--- config.mk ---
export PLATFORM = asap7
export DESIGN_NAME = muldiv_seq
export DESIGN_NICKNAME = d
export VERILOG_FILES = /design/src/rtl/muldiv_seq_pkg.sv /design/src/rtl/muldiv_step.sv /design/src/rtl/muldiv_seq.sv
export SDC_FILE = /design/constraint.sdc
export NUM_CORES = 1
export LEC_CHECK = 0
export BUFFER_PORTS_ARGS = -buffer_cell BUFx3_ASAP7_75t_R
export CAP_MARGIN = 25
export CORE_ASPECT_RATIO = 1.25
export CORE_UTILIZATION = 55
export CORNER = BC
export CTS_CLUSTER_SIZE = 30
export DETAILED_ROUTE_END_ITERATION = 7
export PLACE_DENSITY = 0.78
export SYNTH_ARGS = -nofsm -noshare
export SYNTH_HDL_FRONTEND = slang
export SYNTH_SLANG_ARGS = --single-unit
--- constraint.sdc ---
# times in ps, capacitances in fF
create_clock -name clk -period 540 [get_ports clk]
set_clock_uncertainty 20 [all_clocks]
set_input_delay 108 -clock clk [delete_from_list [all_inputs] [get_ports clk]]
set_output_delay 108 -clock clk [all_outputs]
set_load 0.5 [all_outputs]
--- src/rtl/muldiv_seq_pkg.sv ---
// Shared encodings for the multiply/divide sequencer: operation codes and FSM states.
package muldiv_seq_pkg;

  localparam logic [1:0] MDOP_MULTU = 2'b00;
  localparam logic [1:0] MDOP_MULT  = 2'b01;
  localparam logic [1:0] MDOP_DIVU  = 2'b10;
  localparam logic [1:0] MDOP_DIV   = 2'b11;

  typedef enum logic [1:0] {
    ST_IDLE = 2'b00,
    ST_PREP = 2'b01,
    ST_CALC = 2'b10,
    ST_FIX  = 2'b11
  } state_t;

endpackage

--- src/rtl/muldiv_step.sv ---
// One iteration of the unsigned shift-add multiplier / restoring divider.
// Multiply: acc = {partial_product_hi, multiplier_bits}, consumed LSB first.
// Divide:   acc = {remainder, dividend_bits/quotient}, consumed MSB first.
// The single 33-bit adder is shared: it adds for multiply and subtracts for divide.
module muldiv_step #(
  parameter int W = 32
) (
  input  logic [2*W-1:0] acc,
  input  logic [W-1:0]   mag,
  input  logic           is_div,
  output logic [2*W-1:0] acc_next
);

  logic [W:0]   opa;
  logic [W:0]   opb;
  logic         cin;
  logic [W+1:0] sum;

  // Select adder operands: add multiplicand when multiplier bit is set, or trial-subtract divisor.
  always_comb begin
    opa = '0;
    opb = '0;
    cin = 1'b0;
    if (is_div) begin
      // Shifted remainder can need 33 bits, so take it straight from acc[2W-1:W-1].
      opa = acc[2*W-1:W-1];
      opb = ~{1'b0, mag};
      cin = 1'b1;
    end else begin
      opa = {1'b0, acc[2*W-1:W]};
      opb = acc[0] ? {1'b0, mag} : '0;
      cin = 1'b0;
    end
  end

  assign sum = {1'b0, opa} + {1'b0, opb} + {{(W+1){1'b0}}, cin};

  // Form the next accumulator; for divide the carry-out means the difference is non-negative.
  always_comb begin
    acc_next = '0;
    if (is_div) begin
      if (sum[W+1]) begin
        acc_next = {sum[W-1:0], acc[W-2:0], 1'b1};
      end else begin
        acc_next = {acc[2*W-2:0], 1'b0};
      end
    end else begin
      // Carry is kept as the new MSB before the right shift.
      acc_next = {sum[W:0], acc[W-1:1]};
    end
  end

endmodule

--- src/rtl/muldiv_seq.sv ---
// Iterative MULT/MULTU/DIV/DIVU sequencer owning the HI/LO registers.
// Handshake: start is accepted only when busy=0; busy stays high from the cycle after
// acceptance through the sign-fix cycle; done pulses for one cycle as HI/LO update.
module muldiv_seq
  import muldiv_seq_pkg::*;
#(
  parameter int WIDTH = 32
) (
  input  logic             clk,
  input  logic             rst,
  input  logic             start,
  input  logic [1:0]       op,
  input  logic [WIDTH-1:0] A,
  input  logic [WIDTH-1:0] B,
  input  logic             hi_we,
  input  logic             lo_we,
  input  logic [WIDTH-1:0] wdata,
  output logic             busy,
  output logic             done,
  output logic [WIDTH-1:0] HI,
  output logic [WIDTH-1:0] LO,
  output logic [1:0]       state_dbg
);

  state_t             state;
  state_t             state_nxt;
  logic [1:0]         op_q;
  logic [WIDTH-1:0]   a_q;
  logic [WIDTH-1:0]   b_q;
  logic [WIDTH-1:0]   mag_q;
  logic               res_neg;
  logic               dvd_neg;
  logic [2*WIDTH-1:0] acc;
  logic [2*WIDTH-1:0] acc_next;
  logic [5:0]         cnt;

  logic               is_div;
  logic               is_signed;
  logic [WIDTH-1:0]   mag_a;
  logic [WIDTH-1:0]   mag_b;
  logic [2*WIDTH-1:0] prod_fix;
  logic [WIDTH-1:0]   hi_res;
  logic [WIDTH-1:0]   lo_res;

  assign is_div    = op_q[1];
  assign is_signed = op_q[0];
  assign busy      = (state != ST_IDLE);
  assign state_dbg = state;

  muldiv_step #(.W(WIDTH)) u_step (
    .acc      (acc),
    .mag      (mag_q),
    .is_div   (is_div),
    .acc_next (acc_next)
  );

  // State register.
  always_ff @(posedge clk) begin
    if (rst) state <= ST_IDLE;
    else     state <= state_nxt;
  end

  // Next-state logic: IDLE -> PREP -> CALC x32 -> FIX -> IDLE.
  always_comb begin
    state_nxt = state;
    case (state)
      ST_IDLE: if (start) state_nxt = ST_PREP;
      ST_PREP: state_nxt = ST_CALC;
      ST_CALC: if (cnt == 6'd1) state_nxt = ST_FIX;
      ST_FIX:  state_nxt = ST_IDLE;
      default: state_nxt = ST_IDLE;
    endcase
  end

  // Operand magnitudes and final sign correction.
  always_comb begin
    mag_a    = (is_signed && a_q[WIDTH-1]) ? (~a_q + 1'b1) : a_q;
    mag_b    = (is_signed && b_q[WIDTH-1]) ? (~b_q + 1'b1) : b_q;
    prod_fix = res_neg ? (~acc + 1'b1) : acc;
    hi_res   = prod_fix[2*WIDTH-1:WIDTH];
    lo_res   = prod_fix[WIDTH-1:0];
    if (is_div) begin
      if (b_q == '0) begin
        // Divide by zero: dividend passes through unchanged, quotient saturates to all ones.
        hi_res = a_q;
        lo_res = '1;
      end else begin
        lo_res = res_neg ? (~acc[WIDTH-1:0] + 1'b1) : acc[WIDTH-1:0];
        hi_res = dvd_neg ? (~acc[2*WIDTH-1:WIDTH] + 1'b1) : acc[2*WIDTH-1:WIDTH];
      end
    end
  end

  // Operand capture, preparation and iteration datapath.
  always_ff @(posedge clk) begin
    if (rst) begin
      op_q    <= MDOP_MULTU;
      a_q     <= '0;
      b_q     <= '0;
      mag_q   <= '0;
      res_neg <= 1'b0;
      dvd_neg <= 1'b0;
      acc     <= '0;
      cnt     <= '0;
    end else begin
      case (state)
        ST_IDLE: begin
          if (start) begin
            op_q <= op;
            a_q  <= A;
            b_q  <= B;
          end
        end
        ST_PREP: begin
          // Multiply iterates over B with |A| as addend; divide iterates over |A| with |B| as divisor.
          mag_q   <= is_div ? mag_b : mag_a;
          acc     <= {{WIDTH{1'b0}}, (is_div ? mag_a : mag_b)};
          res_neg <= is_signed & (a_q[WIDTH-1] ^ b_q[WIDTH-1]);
          dvd_neg <= is_signed & a_q[WIDTH-1];
          cnt     <= 6'(WIDTH);
        end
        ST_CALC: begin
          acc <= acc_next;
          cnt <= cnt - 6'd1;
        end
        default: ;
      endcase
    end
  end

  // HI/LO: results land in FIX; MTHI/MTLO writes only while idle.
  always_ff @(posedge clk) begin
    if (rst) begin
      HI <= '0;
      LO <= '0;
    end else if (state == ST_FIX) begin
      HI <= hi_res;
      LO <= lo_res;
    end else if (!busy) begin
      if (hi_we) HI <= wdata;
      if (lo_we) LO <= wdata;
    end
  end

  // One-cycle completion pulse following the FIX cycle.
  always_ff @(posedge clk) begin
    if (rst) done <= 1'b0;
    else     done <= (state == ST_FIX);
  end

endmodule

==> impl_metrics.csv, run 1 <==
group,metric,value,unit
clock_network,cts-buffers-inserted,15,
critical_path,arrival,547,ps
global_routing,grt_use_total,14.9,%
synthesis,ys_seq_area_share,22.1,%
cells_and_area,diodes,0,
cells_and_area,nNetsFinal,2731,
synthesis,syn_inst,2670,
critical_path,ff2ff_setup_slack,33,ps
die,initial_core_util,55.6,%
sta,period_share,93.9,%
run_status,outcome,"complete, no violations",
detailed_routing,drcViolationCount,0,
global_routing,grt_max_degree,133,
power_and_ir_drop,clockPowerShare,25.2,%
sta,fin_ws,33.1,ps
die,io_pins,171,
power_and_ir_drop,power_switching,0.793,mW
power_and_ir_drop,switching_share,35.1,%
synthesis,synth_nets,2774,
clock_network,cts_tree,"done",
global_routing,grt_pass1_wl,12.6,mm
synthesis,avgSynthCellArea,0.117,um^2
power_and_ir_drop,p_int,1.47,mW
sta,final_max_slew_viol_count,0,
sta,setup_viol_count_final,0,
synthesis,synth_top_flop_cell,"DFFHQNx1",
critical_path,cp-startpoint,"acc[0]",
die,die_area,669,um^2
place,dp_hpwl,6.56,mm
sta,rsz0062_at_grt,"no",
synthesis,synth_area_leaders,"DFFHQNx1 22%, AO21x1 8.4%, XNOR2x2 7.4%",
synthesis,ys_seq_elements,237,
cells_and_area,area_delta_synth_final,3.46,%
critical_path,r2r-end,"acc[32]",
detailed_routing,wirelength,8.56,mm
power_and_ir_drop,p_leak,223,nW
power_and_ir_drop,p_total,2.26,mW
sta,max_freq,1970,MHz
clock_network,clockBufferDepth,3,
critical_path,cp.required,580,ps
synthesis,synth_top_area_share,22.1,%
clock_network,cts-root-buf,"BUFx8",
clock_network,cts_resized,0,
synthesis,yosysMostFrequentCell,"AO21x1",
place,gp_congestion,0.646,
detailed_routing,drtPass1Iterations,4,
power_and_ir_drop,seqPwrFrac,37.1,%
place,pre_cts_ws,83.7,ps
cells_and_area,fin_util,57.5,%
synthesis,synthesis.area,313,um^2
global_routing,grt-ovfl-total,0,
detailed_routing,wire_per_inst,3.02,um
clock_network,clock_latency,68,ps
critical_path,critical_path_class,"register to register",
sta,min_period,507,ps
clock_network,cts.reportedPaths.clkPinSlew,15,ps
sta,slew_headroom,11.0,%
synthesis,ys_types,44,
synthesis,synth_common_cells,"300 x AO21x1, 238 x BUFx2, 237 x DFFHQNx1, 224 x NAND2x1, 195 x OA211x2",
power_and_ir_drop,peakVddDrop,4190,uV
detailed_routing,vias,25425,
hold_path,min_path_type,"register to register",
global_routing,grt_pass1_vias,22366,
die,die-height,28.7,um
cells_and_area,layout-drive-gt1-share,38.8,%
synthesis,async_flop_share,0,%
critical_path,crit_path_end_kind,"register",
power_and_ir_drop,p_comb_share,37.7,%
place,io_buffers,170,
synthesis,synth.largest_area_cell,"DFFHQNx1",
clock_network,cts_hold_buffers,0,
detailed_routing,first_iter_violations,732,
die,core,563,um^2
sta,hold_violations,0,
die,core.rowCount,98,
sta,setup_tns,0,ps
job,cap_viol_max_count,0,
detailed_routing,ant_nets,0,
detailed_routing,viasPerCell,8.98,
critical_path,cp-start-kind,"register",
critical_path,r2r-start,"acc[0]",
clock_network,cts_sinks,237,
clock_network,cts_setup_buffers,0,
critical_path,endpoint,"acc[32]",
synthesis,synth_warnings,1,
critical_path,cp_max_fo,67,
sta,worstMarginPinSlew,285,ps
sta,timing.hold.ws,21.2,ps
clock_network,cts.htree.levels,1,
critical_path,reg2reg_depth,12,
power_and_ir_drop,power.density,6990,nW/um^2
die,dieWidth,23.3,um
-- power groups by stage --
stage,logic [mW],registers [mW],clock network (mW)
6_report,0.854,0.839,0.569
3_5_place_dp,0.836,0.860,0
2_1_floorplan,0.759,0.810,0
4_1_cts,0.838,0.839,0.567
3_3_place_gp,0.827,0.858,0
5_1_grt,0.877,0.842,0.587
-- cell type report --
type | count | area [um^2]
well taps | 196 | 5.72
multi-input cells | 1992 | 216
flip-flops and latches | 237 | 69.2
inverters | 180 | 7.93
fillers | 2984 | 239
clock buffers | 18 | 5.28
clock inverters | 8 | 1.36
repair buffers | 201 | 18.3
-- registers in the layout (all words and copies together), names as in the netlist --
name	flops
cnt	6
mag_q	32
op_q	2
dvd_neg	1
HI	32
state_dbg	2
acc	64
b_q	32
done	1
a_q	32
res_neg	1
LO	32
-- worst max-delay path: stages, from the launching register on --
cell and delay [ps]:
DFFHQNx2 48, BUFx6f 24, OA211x2 58, AO21x1 18, AO221x1 26, OA31x2 26, OR5x1 41, AO21x1 26
OA31x2 22, BUFx3 35, NAND3x1 31, AND4x1 25, AO21x1 12
-- cells by family (layout without fill, tap and decap cells) --
logic type,after synthesis,in the layout,share of synthesized area (%)
DFF,237,237,22.1
xor gates and xnor gates,200,200,10.3
adders and majority gates,27,27,1.16
buffers and inverters,441,407,8.91
AOI/OAI and AO/OA,921,921,32.9
and+or+nand+nor,844,844,24.7
-- routing by layer --
layer  wire length (um)  vias up  global-route usage [%]
M1                    -     9305                       -
M2                 2710    13805                    32.3
M3                 4260     2057                    30.8
M4                 1130      256                    4.24
M5                  457        2                    5.09
M6                    0        0                       0
M7                    0        -                       0
-- how the worst min path moves through the flow --
stage | startpoint | to | cells past startpoint
detailed placement | LO[15] | LO[15] | 1
floorplan | HI[1] | HI[1] | 1
global placement | HI[15] | HI[15] | 1
CTS | LO[15] | LO[15] | 1
global route | LO[15] | LO[15] | 1
finish | LO[23] | LO[23] | 1
-- metrics by stage --
step	area (um^2)	cells
finish	324	2832
global route	324	2832
CTS	323	2831
detailed placement	317	2805
global placement	316	2803
floorplan	313	2670
-- cell usage in the layout (no fill, tap or decap), types with 6 or more instances in the layout --
master and instances:
AND2x2 148, OA22x2 8, NAND3x1 6, XNOR2x2 145
DFFHQNx1 235, AOI211x1 24, OR2x2 59, OR3x1 81
OAI21x1 38, NAND2x1 223, BUFx3 191, AOI21x1 56
AOI22x1 6, OA211x2 195, AND4x1 47, NOR2x1 125
OAI22x1 37, AO221x1 57, AO32x1 32, INVx1 177
AND3x1 99, BUFx16f 12, OR4x1 14, NOR3x1 19
OA21x2 142, MAJx2 26, XOR2x2 54, AO22x1 11
AND5x1 19, AO21x1 300, BUFx6f 8
No activity file was read; power rests on OpenSTA's default activity.
==> run 2: changes to the inputs <==
SYNTH_HIERARCHICAL = 1   (was default)
SYNTH_MINIMUM_KEEP_SIZE = 0   (was default)
==> impl_metrics.csv, run 2 <==
group,metric,value,unit
clock_network,cts_resized,0,
sta,setup_viol_count_final,0,
critical_path,crit_top_cell,"AO21x1",
place,pre_cts_ws,50.0,ps
hold_path,min_path_type,"register to register",
global_routing,grt_pass1_vias,22850,
die,initial_core_util,55.7,%
die,dieWidth,23.6,um
critical_path,crit_path_end_kind,"register",
detailed_routing,drcViolationCount,0,
cells_and_area,final_cell_mix,"327 x AO21x1, 269 x INVx1, 259 x AND2x2",
critical_path,cp.required,579,ps
critical_path,crit_chain,"INVx3 > BUFx6f > AND2x2 > AO21x1 > AO21x1 > AO21x1 > AO22x1 > MAJx2 > OAI21x1 > NAND2x2 > AO221x1 > AND2x2 > AO21x1 > AO22x1 > AND2x2",
synthesis,synth_top_flop_cell,"DFFHQNx1",
synthesis,avgSynthCellArea,0.117,um^2
synthesis,synth_nets,2856,
sta,max_freq,1940,MHz
die,core.rowCount,99,
critical_path,reg2reg_depth,15,
synthesis,synth_area_leaders,"DFFHQNx1 22%, AO21x1 8.9%, XNOR2x2 8.8%",
cells_and_area,layout_commonest_cell,"AO21x1",
cells_and_area,diodes,0,
global_routing,grt_pass1_wl,13.2,mm
synthesis,ys_seq_area_share,21.5,%
place,io_buffers,170,
synthesis,async_flop_share,0,%
power_and_ir_drop,p_int,1.48,mW
job,cap_viol_max_count,0,
power_and_ir_drop,switching_share,34.3,%
run_status,outcome,"complete, no violations",
detailed_routing,drtPass1Iterations,5,
synthesis,synth_common_cells,"327 x AO21x1, 271 x INVx1, 259 x AND2x2, 237 x DFFHQNx1, 199 x BUFx2",
power_and_ir_drop,peakVddDrop,4040,uV
hold_path,holdPathStages,1,
global_routing,grt_max_degree,98,
synthesis,synth_warnings,33,
critical_path,crit_buf_inv,2,
die,io_pins,171,
cells_and_area,largest_register_ffs,64,
detailed_routing,viasPerCell,9.04,
clock_network,cts_setup_buffers,0,
global_routing,grt-ovfl-total,0,
critical_path,cp-start-kind,"register",
sta,period_share,95.4,%
synthesis,synth.largest_area_cell,"DFFHQNx1",
power_and_ir_drop,power_switching,0.773,mW
critical_path,worst_path_max_delay_cell,"OAI21x1",
clock_network,cts-buffers-inserted,15,
critical_path,arrival,554,ps
power_and_ir_drop,seqPwrFrac,36.1,%
synthesis,ys_seq_elements,237,
synthesis,synthesis.area,321,um^2
cells_and_area,layout-drive-gt1-share,39.3,%
global_routing,grt_use_total,15.1,%
clock_network,clock_latency,65,ps
clock_network,cts-root-buf,"BUFx8",
clock_network,cts.htree.levels,1,
critical_path,path_depth,15,
synthesis,syn_inst,2752,
critical_path,crit_path_max_incr_delay,59,ps
die,core,576,um^2
sta,final_max_slew_viol_count,0,
synthesis,ys_types,50,
cells_and_area,fill_cells,2997,
sta,rsz0062_at_grt,"no",
power_and_ir_drop,power.density,6730,nW/um^2
sta,setup_tns,0,ps
detailed_routing,ant_nets,0,
clock_network,cts.reportedPaths.clkPinSlew,13,ps
die,die_area,685,um^2
clock_network,cts_tree,"done",
critical_path,cp_max_fo,73,
sta,fin_ws,24.6,ps
sta,worstMarginPinSlew,221,ps
synthesis,yosysMostFrequentCell,"AO21x1",
power_and_ir_drop,p_comb_share,39.9,%
clock_network,clockBufferDepth,3,
critical_path,critical_path_class,"register to register",
clock_network,cts_sinks,237,
place,dp_hpwl,7.07,mm
sta,slew_headroom,31.0,%
synthesis,synth_top_area_share,21.5,%
place,gp_congestion,0.666,
cells_and_area,regMostFlops,"acc",
power_and_ir_drop,p_leak,241,nW
power_and_ir_drop,clockPowerShare,24.0,%
sta,hold_violations,0,
clock_network,cts_hold_buffers,0,
detailed_routing,wirelength,8.98,mm
die,die-height,29.0,um
detailed_routing,first_iter_violations,911,
sta,min_period,515,ps
detailed_routing,vias,26754,
cells_and_area,nNetsFinal,2856,
detailed_routing,wire_per_inst,3.04,um
cells_and_area,area_delta_synth_final,4.29,%
critical_path,path_delay_family,"compound AO/OA/AOI/OAI gates",
run 2: cell types whose count changed after synthesis, moves of 27 or more:
cell / change
OA21x2: -49
AND4x1: +69
OAI22x1: -33
AO22x1: +41
AO21x1: +27
XNOR2x2: +32
INVx1: +92
NAND2x1: -86
AND2x2: +111
OR3x1: -32
OA211x2: -51
BUFx2: -39
run 2: final timing paths:
check | start | endpoint | slack (ps)
setup / recovery | op_q[1] | acc[36] | 25
hold / removal | mag_q[2] | mag_q[2] | 20
setup reg to reg | op_q[1] | acc[36] | 25
hold reg to reg | mag_q[2] | mag_q[2] | 20
run 2: kinds of logic after synthesis:
kind of cell    share of synthesized area [%]
compound gates                           31.5
fa+ha+maj                               0.923
simple gates                             24.8
buf+inv                                  8.95
xor+xnor                                 12.3
flops                                    21.5
run 2: layout make-up:
cell class,count,area (um^2),share of cell area [%]
multi-input combinational,2022,223,66.7
tap,198,5.77,1.73
clock inverter,3,0.583,0.174
clock buffer,22,5.54,1.66
timing repair buffer,204,18.5,5.52
sequential,237,69.1,20.7
inverter,272,12.0,3.58
run 2: power by group through the flow:
stage          Combinational [mW]  Sequential, mW  Clock [mW]
3_5_place_dp                0.882           0.832           0
4_1_cts                     0.884           0.812       0.538
5_1_grt                     0.922           0.815       0.557
6_report                    0.898           0.813       0.540
3_3_place_gp                0.873           0.831           0
2_1_floorplan               0.779           0.800           0
run 2: worst reg2reg max path, delay by kind of cell, from the launching register on:
family,cells,stage delay [ps]
and+or+nand+nor,4,148
DFF,1,47
AOI/OAI and AO/OA,8,232
buffers and inverters,2,39
adders and majority gates,1,25
run 2: metrics by stage:
step / power (mW) / instances / util [%] / instance area [um^2] / hold slack, ps
after floorplan: 1.58 / 2752 / - / 321 / 19.0
after global placement: 1.70 / 2932 / 57.0 / 328 / 20.3
after detailed placement: 1.71 / 2933 / 57.0 / 328 / 20.1
after CTS: 2.23 / 2958 / 58.1 / 335 / 20.9
after global routing: 2.29 / 2958 / 58.1 / 335 / 22.2
final: 2.25 / 2958 / 58.1 / 335 / 20.4
run 2: layer usage:
layer	track usage (%)	routed length [um]	vias to the layer above
M2	32.7	2850	14464
M5	3.70	356	10
M1	-	-	9733
M4	4.38	1240	272
M7	0.262	18	-
M3	32.2	4500	2269
M6	0.171	18	6
==> run 3: changes to the inputs <==
RECOVER_POWER = 25   (was default)
==> impl_metrics.csv, run 3 (same netlist as run 2, synthesis figures left out) <==
group,metric,value,unit
cells_and_area,nNetsFinal,2856,
die,die-height,29.0,um
die,core.rowCount,99,
clock_network,clockBufferDepth,3,
cells_and_area,regMostFlops,"acc",
critical_path,endpoint,"acc[36]",
cells_and_area,fill_cells,3028,
power_and_ir_drop,peakVddDrop,4010,uV
cells_and_area,fin_area,334,um^2
critical_path,ff2ff_setup_slack,29,ps
sta,worstMarginPinSlew,220,ps
die,dieWidth,23.6,um
critical_path,r2r-end,"acc[36]",
power_and_ir_drop,p_int,1.47,mW
global_routing,grt-ovfl-total,0,
critical_path,r2r-start,"op_q[1]",
hold_path,min_path_type,"register to register",
clock_network,cts_resized,0,
global_routing,grt_pass1_vias,22850,
detailed_routing,first_iter_violations,999,
detailed_routing,ant_nets,0,
sta,hold_violations,0,
clock_network,clock_latency,65,ps
critical_path,reg2reg_depth,15,
place,place_area,328,um^2
die,io_pins,171,
detailed_routing,drcViolationCount,0,
power_and_ir_drop,power.density,6730,nW/um^2
detailed_routing,vias,26722,
global_routing,grt_pass1_wl,13.2,mm
clock_network,cts_hold_buffers,0,
critical_path,critical_path_class,"register to register",
critical_path,cp-start-kind,"register",
clock_network,cts_setup_buffers,0,
sta,min_period,511,ps
power_and_ir_drop,p_leak,239,nW
run_status,outcome,"complete, no violations",
die,core,576,um^2
cells_and_area,diodes,0,
clock_network,cts_tree,"done",
critical_path,cp-startpoint,"op_q[1]",
place,dp_hpwl,7.07,mm
sta,setup_viol_count_final,0,
critical_path,cp.required,578,ps
cells_and_area,layout_commonest_cell,"AO21x1",
critical_path,cp_max_fo,73,
global_routing,grt_max_degree,98,
power_and_ir_drop,clockPowerShare,24.1,%
job,cap_viol_max_count,0,
cells_and_area,final_cell_mix,"327 x AO21x1, 269 x INVx1, 259 x AND2x2",
power_and_ir_drop,p_comb_share,39.7,%
clock_network,cts.reportedPaths.clkPinSlew,13,ps
detailed_routing,drtPass1Iterations,4,
cells_and_area,area_delta_synth_final,3.95,%
power_and_ir_drop,p_total,2.25,mW
critical_path,crit_path_end_kind,"register",
clock_network,cts-root-buf,"BUFx8",
place,io_buffers,170,
sta,final_max_slew_viol_count,0,
detailed_routing,viasPerCell,9.03,
power_and_ir_drop,seqPwrFrac,36.2,%
die,initial_core_util,55.7,%
critical_path,arrival,550,ps
detailed_routing,wirelength,9.02,mm
place,gp_congestion,0.666,
clock_network,cts-buffers-inserted,15,
global_routing,grt_use_total,15.1,%
power_and_ir_drop,power_switching,0.772,mW
power_and_ir_drop,switching_share,34.4,%
sta,max_freq,1960,MHz
detailed_routing,wire_per_inst,3.05,um
sta,slew_headroom,31.4,%
sta,period_share,94.7,%
cells_and_area,largest_register_ffs,64,
cells_and_area,layout-drive-gt1-share,39.3,%
die,die_area,685,um^2
clock_network,cts.htree.levels,1,
clock_network,cts_sinks,237,
sta,setup_tns,0,ps
sta,rsz0062_at_grt,"no",
[run 3: changes by cell type in the layout (fill, tap and decap cells not counted)]
cell,change
NAND2x1,+1
NOR2x2,-1
BUFx3,-65
NOR2x1,+1
BUFx2,+65
NAND2x2,-1
[run 3: critical path, stage by stage (launching register included)]
cell and delay [ps]:
DFFHQNx2 47, INVx3 14, BUFx6f 25, AND2x2 38, AO21x1 34, AO21x1 23
AO21x1 14, AO22x1 25, MAJx2 25, OAI21x1 60, NAND2x2 38, AO221x1 33
AND2x2 15, AO21x1 15, AO22x1 19, AND2x2 14
[run 3: area by class of cell]
class | count | area, um^2 | area share (%)
multi-input combinational | 2022 | 223 | 66.9
timing repair buffer | 204 | 17.5 | 5.25
tap | 198 | 5.77 | 1.73
inverter | 272 | 12.0 | 3.59
clock inverter | 3 | 0.583 | 0.175
clock buffer | 22 | 5.54 | 1.66
sequential | 237 | 69.1 | 20.7
[run 3: worst min path at each step]
stage                         start         to  slack, ps  cells past startpoint
after floorplan           mag_q[10]  mag_q[10]         19                      1
after global placement     mag_q[2]   mag_q[2]         20                      1
after detailed placement   mag_q[2]   mag_q[2]         20                      1
after CTS                  mag_q[2]   mag_q[2]         21                      1
after global routing       mag_q[3]   mag_q[3]         22                      1
final                      mag_q[2]   mag_q[2]         20                      1
[run 3: per-layer routing]
metal | share of wire [%] | vias to the layer above | routed length [um] | GRT usage (%)
M7 | 0.19 | - | 17 | 0.262
M4 | 14 | 242 | 1240 | 4.38
M1 | - | 9732 | - | -
M3 | 50 | 2295 | 4550 | 32.2
M6 | 0.12 | 2 | 11 | 0.171
M2 | 32 | 14441 | 2860 | 32.7
M5 | 3.9 | 10 | 349 | 3.70
[run 3: metrics by stage]
stage / hold slack (ps) / worst slack [ps] / utilization [%] / std cells
final: 20.4 / 28.5 / 57.9 / 2958
after global routing: 22.2 / 21.3 / 57.9 / 2958
after CTS: 20.9 / 53.3 / 58.1 / 2958
after detailed placement: 20.1 / 50.0 / 57.0 / 2933
after global placement: 20.3 / 55.4 / 57.0 / 2932
after floorplan: 19.0 / 19.8 / - / 2752
[run 3: power by group through the flow]
stage / clock network (mW) / logic [mW] / registers [mW]
floorplan: 0 / 0.779 / 0.800
global placement: 0 / 0.873 / 0.831
detailed placement: 0 / 0.882 / 0.832
CTS: 0.538 / 0.884 / 0.812
global route: 0.557 / 0.915 / 0.815
finish: 0.540 / 0.892 / 0.813
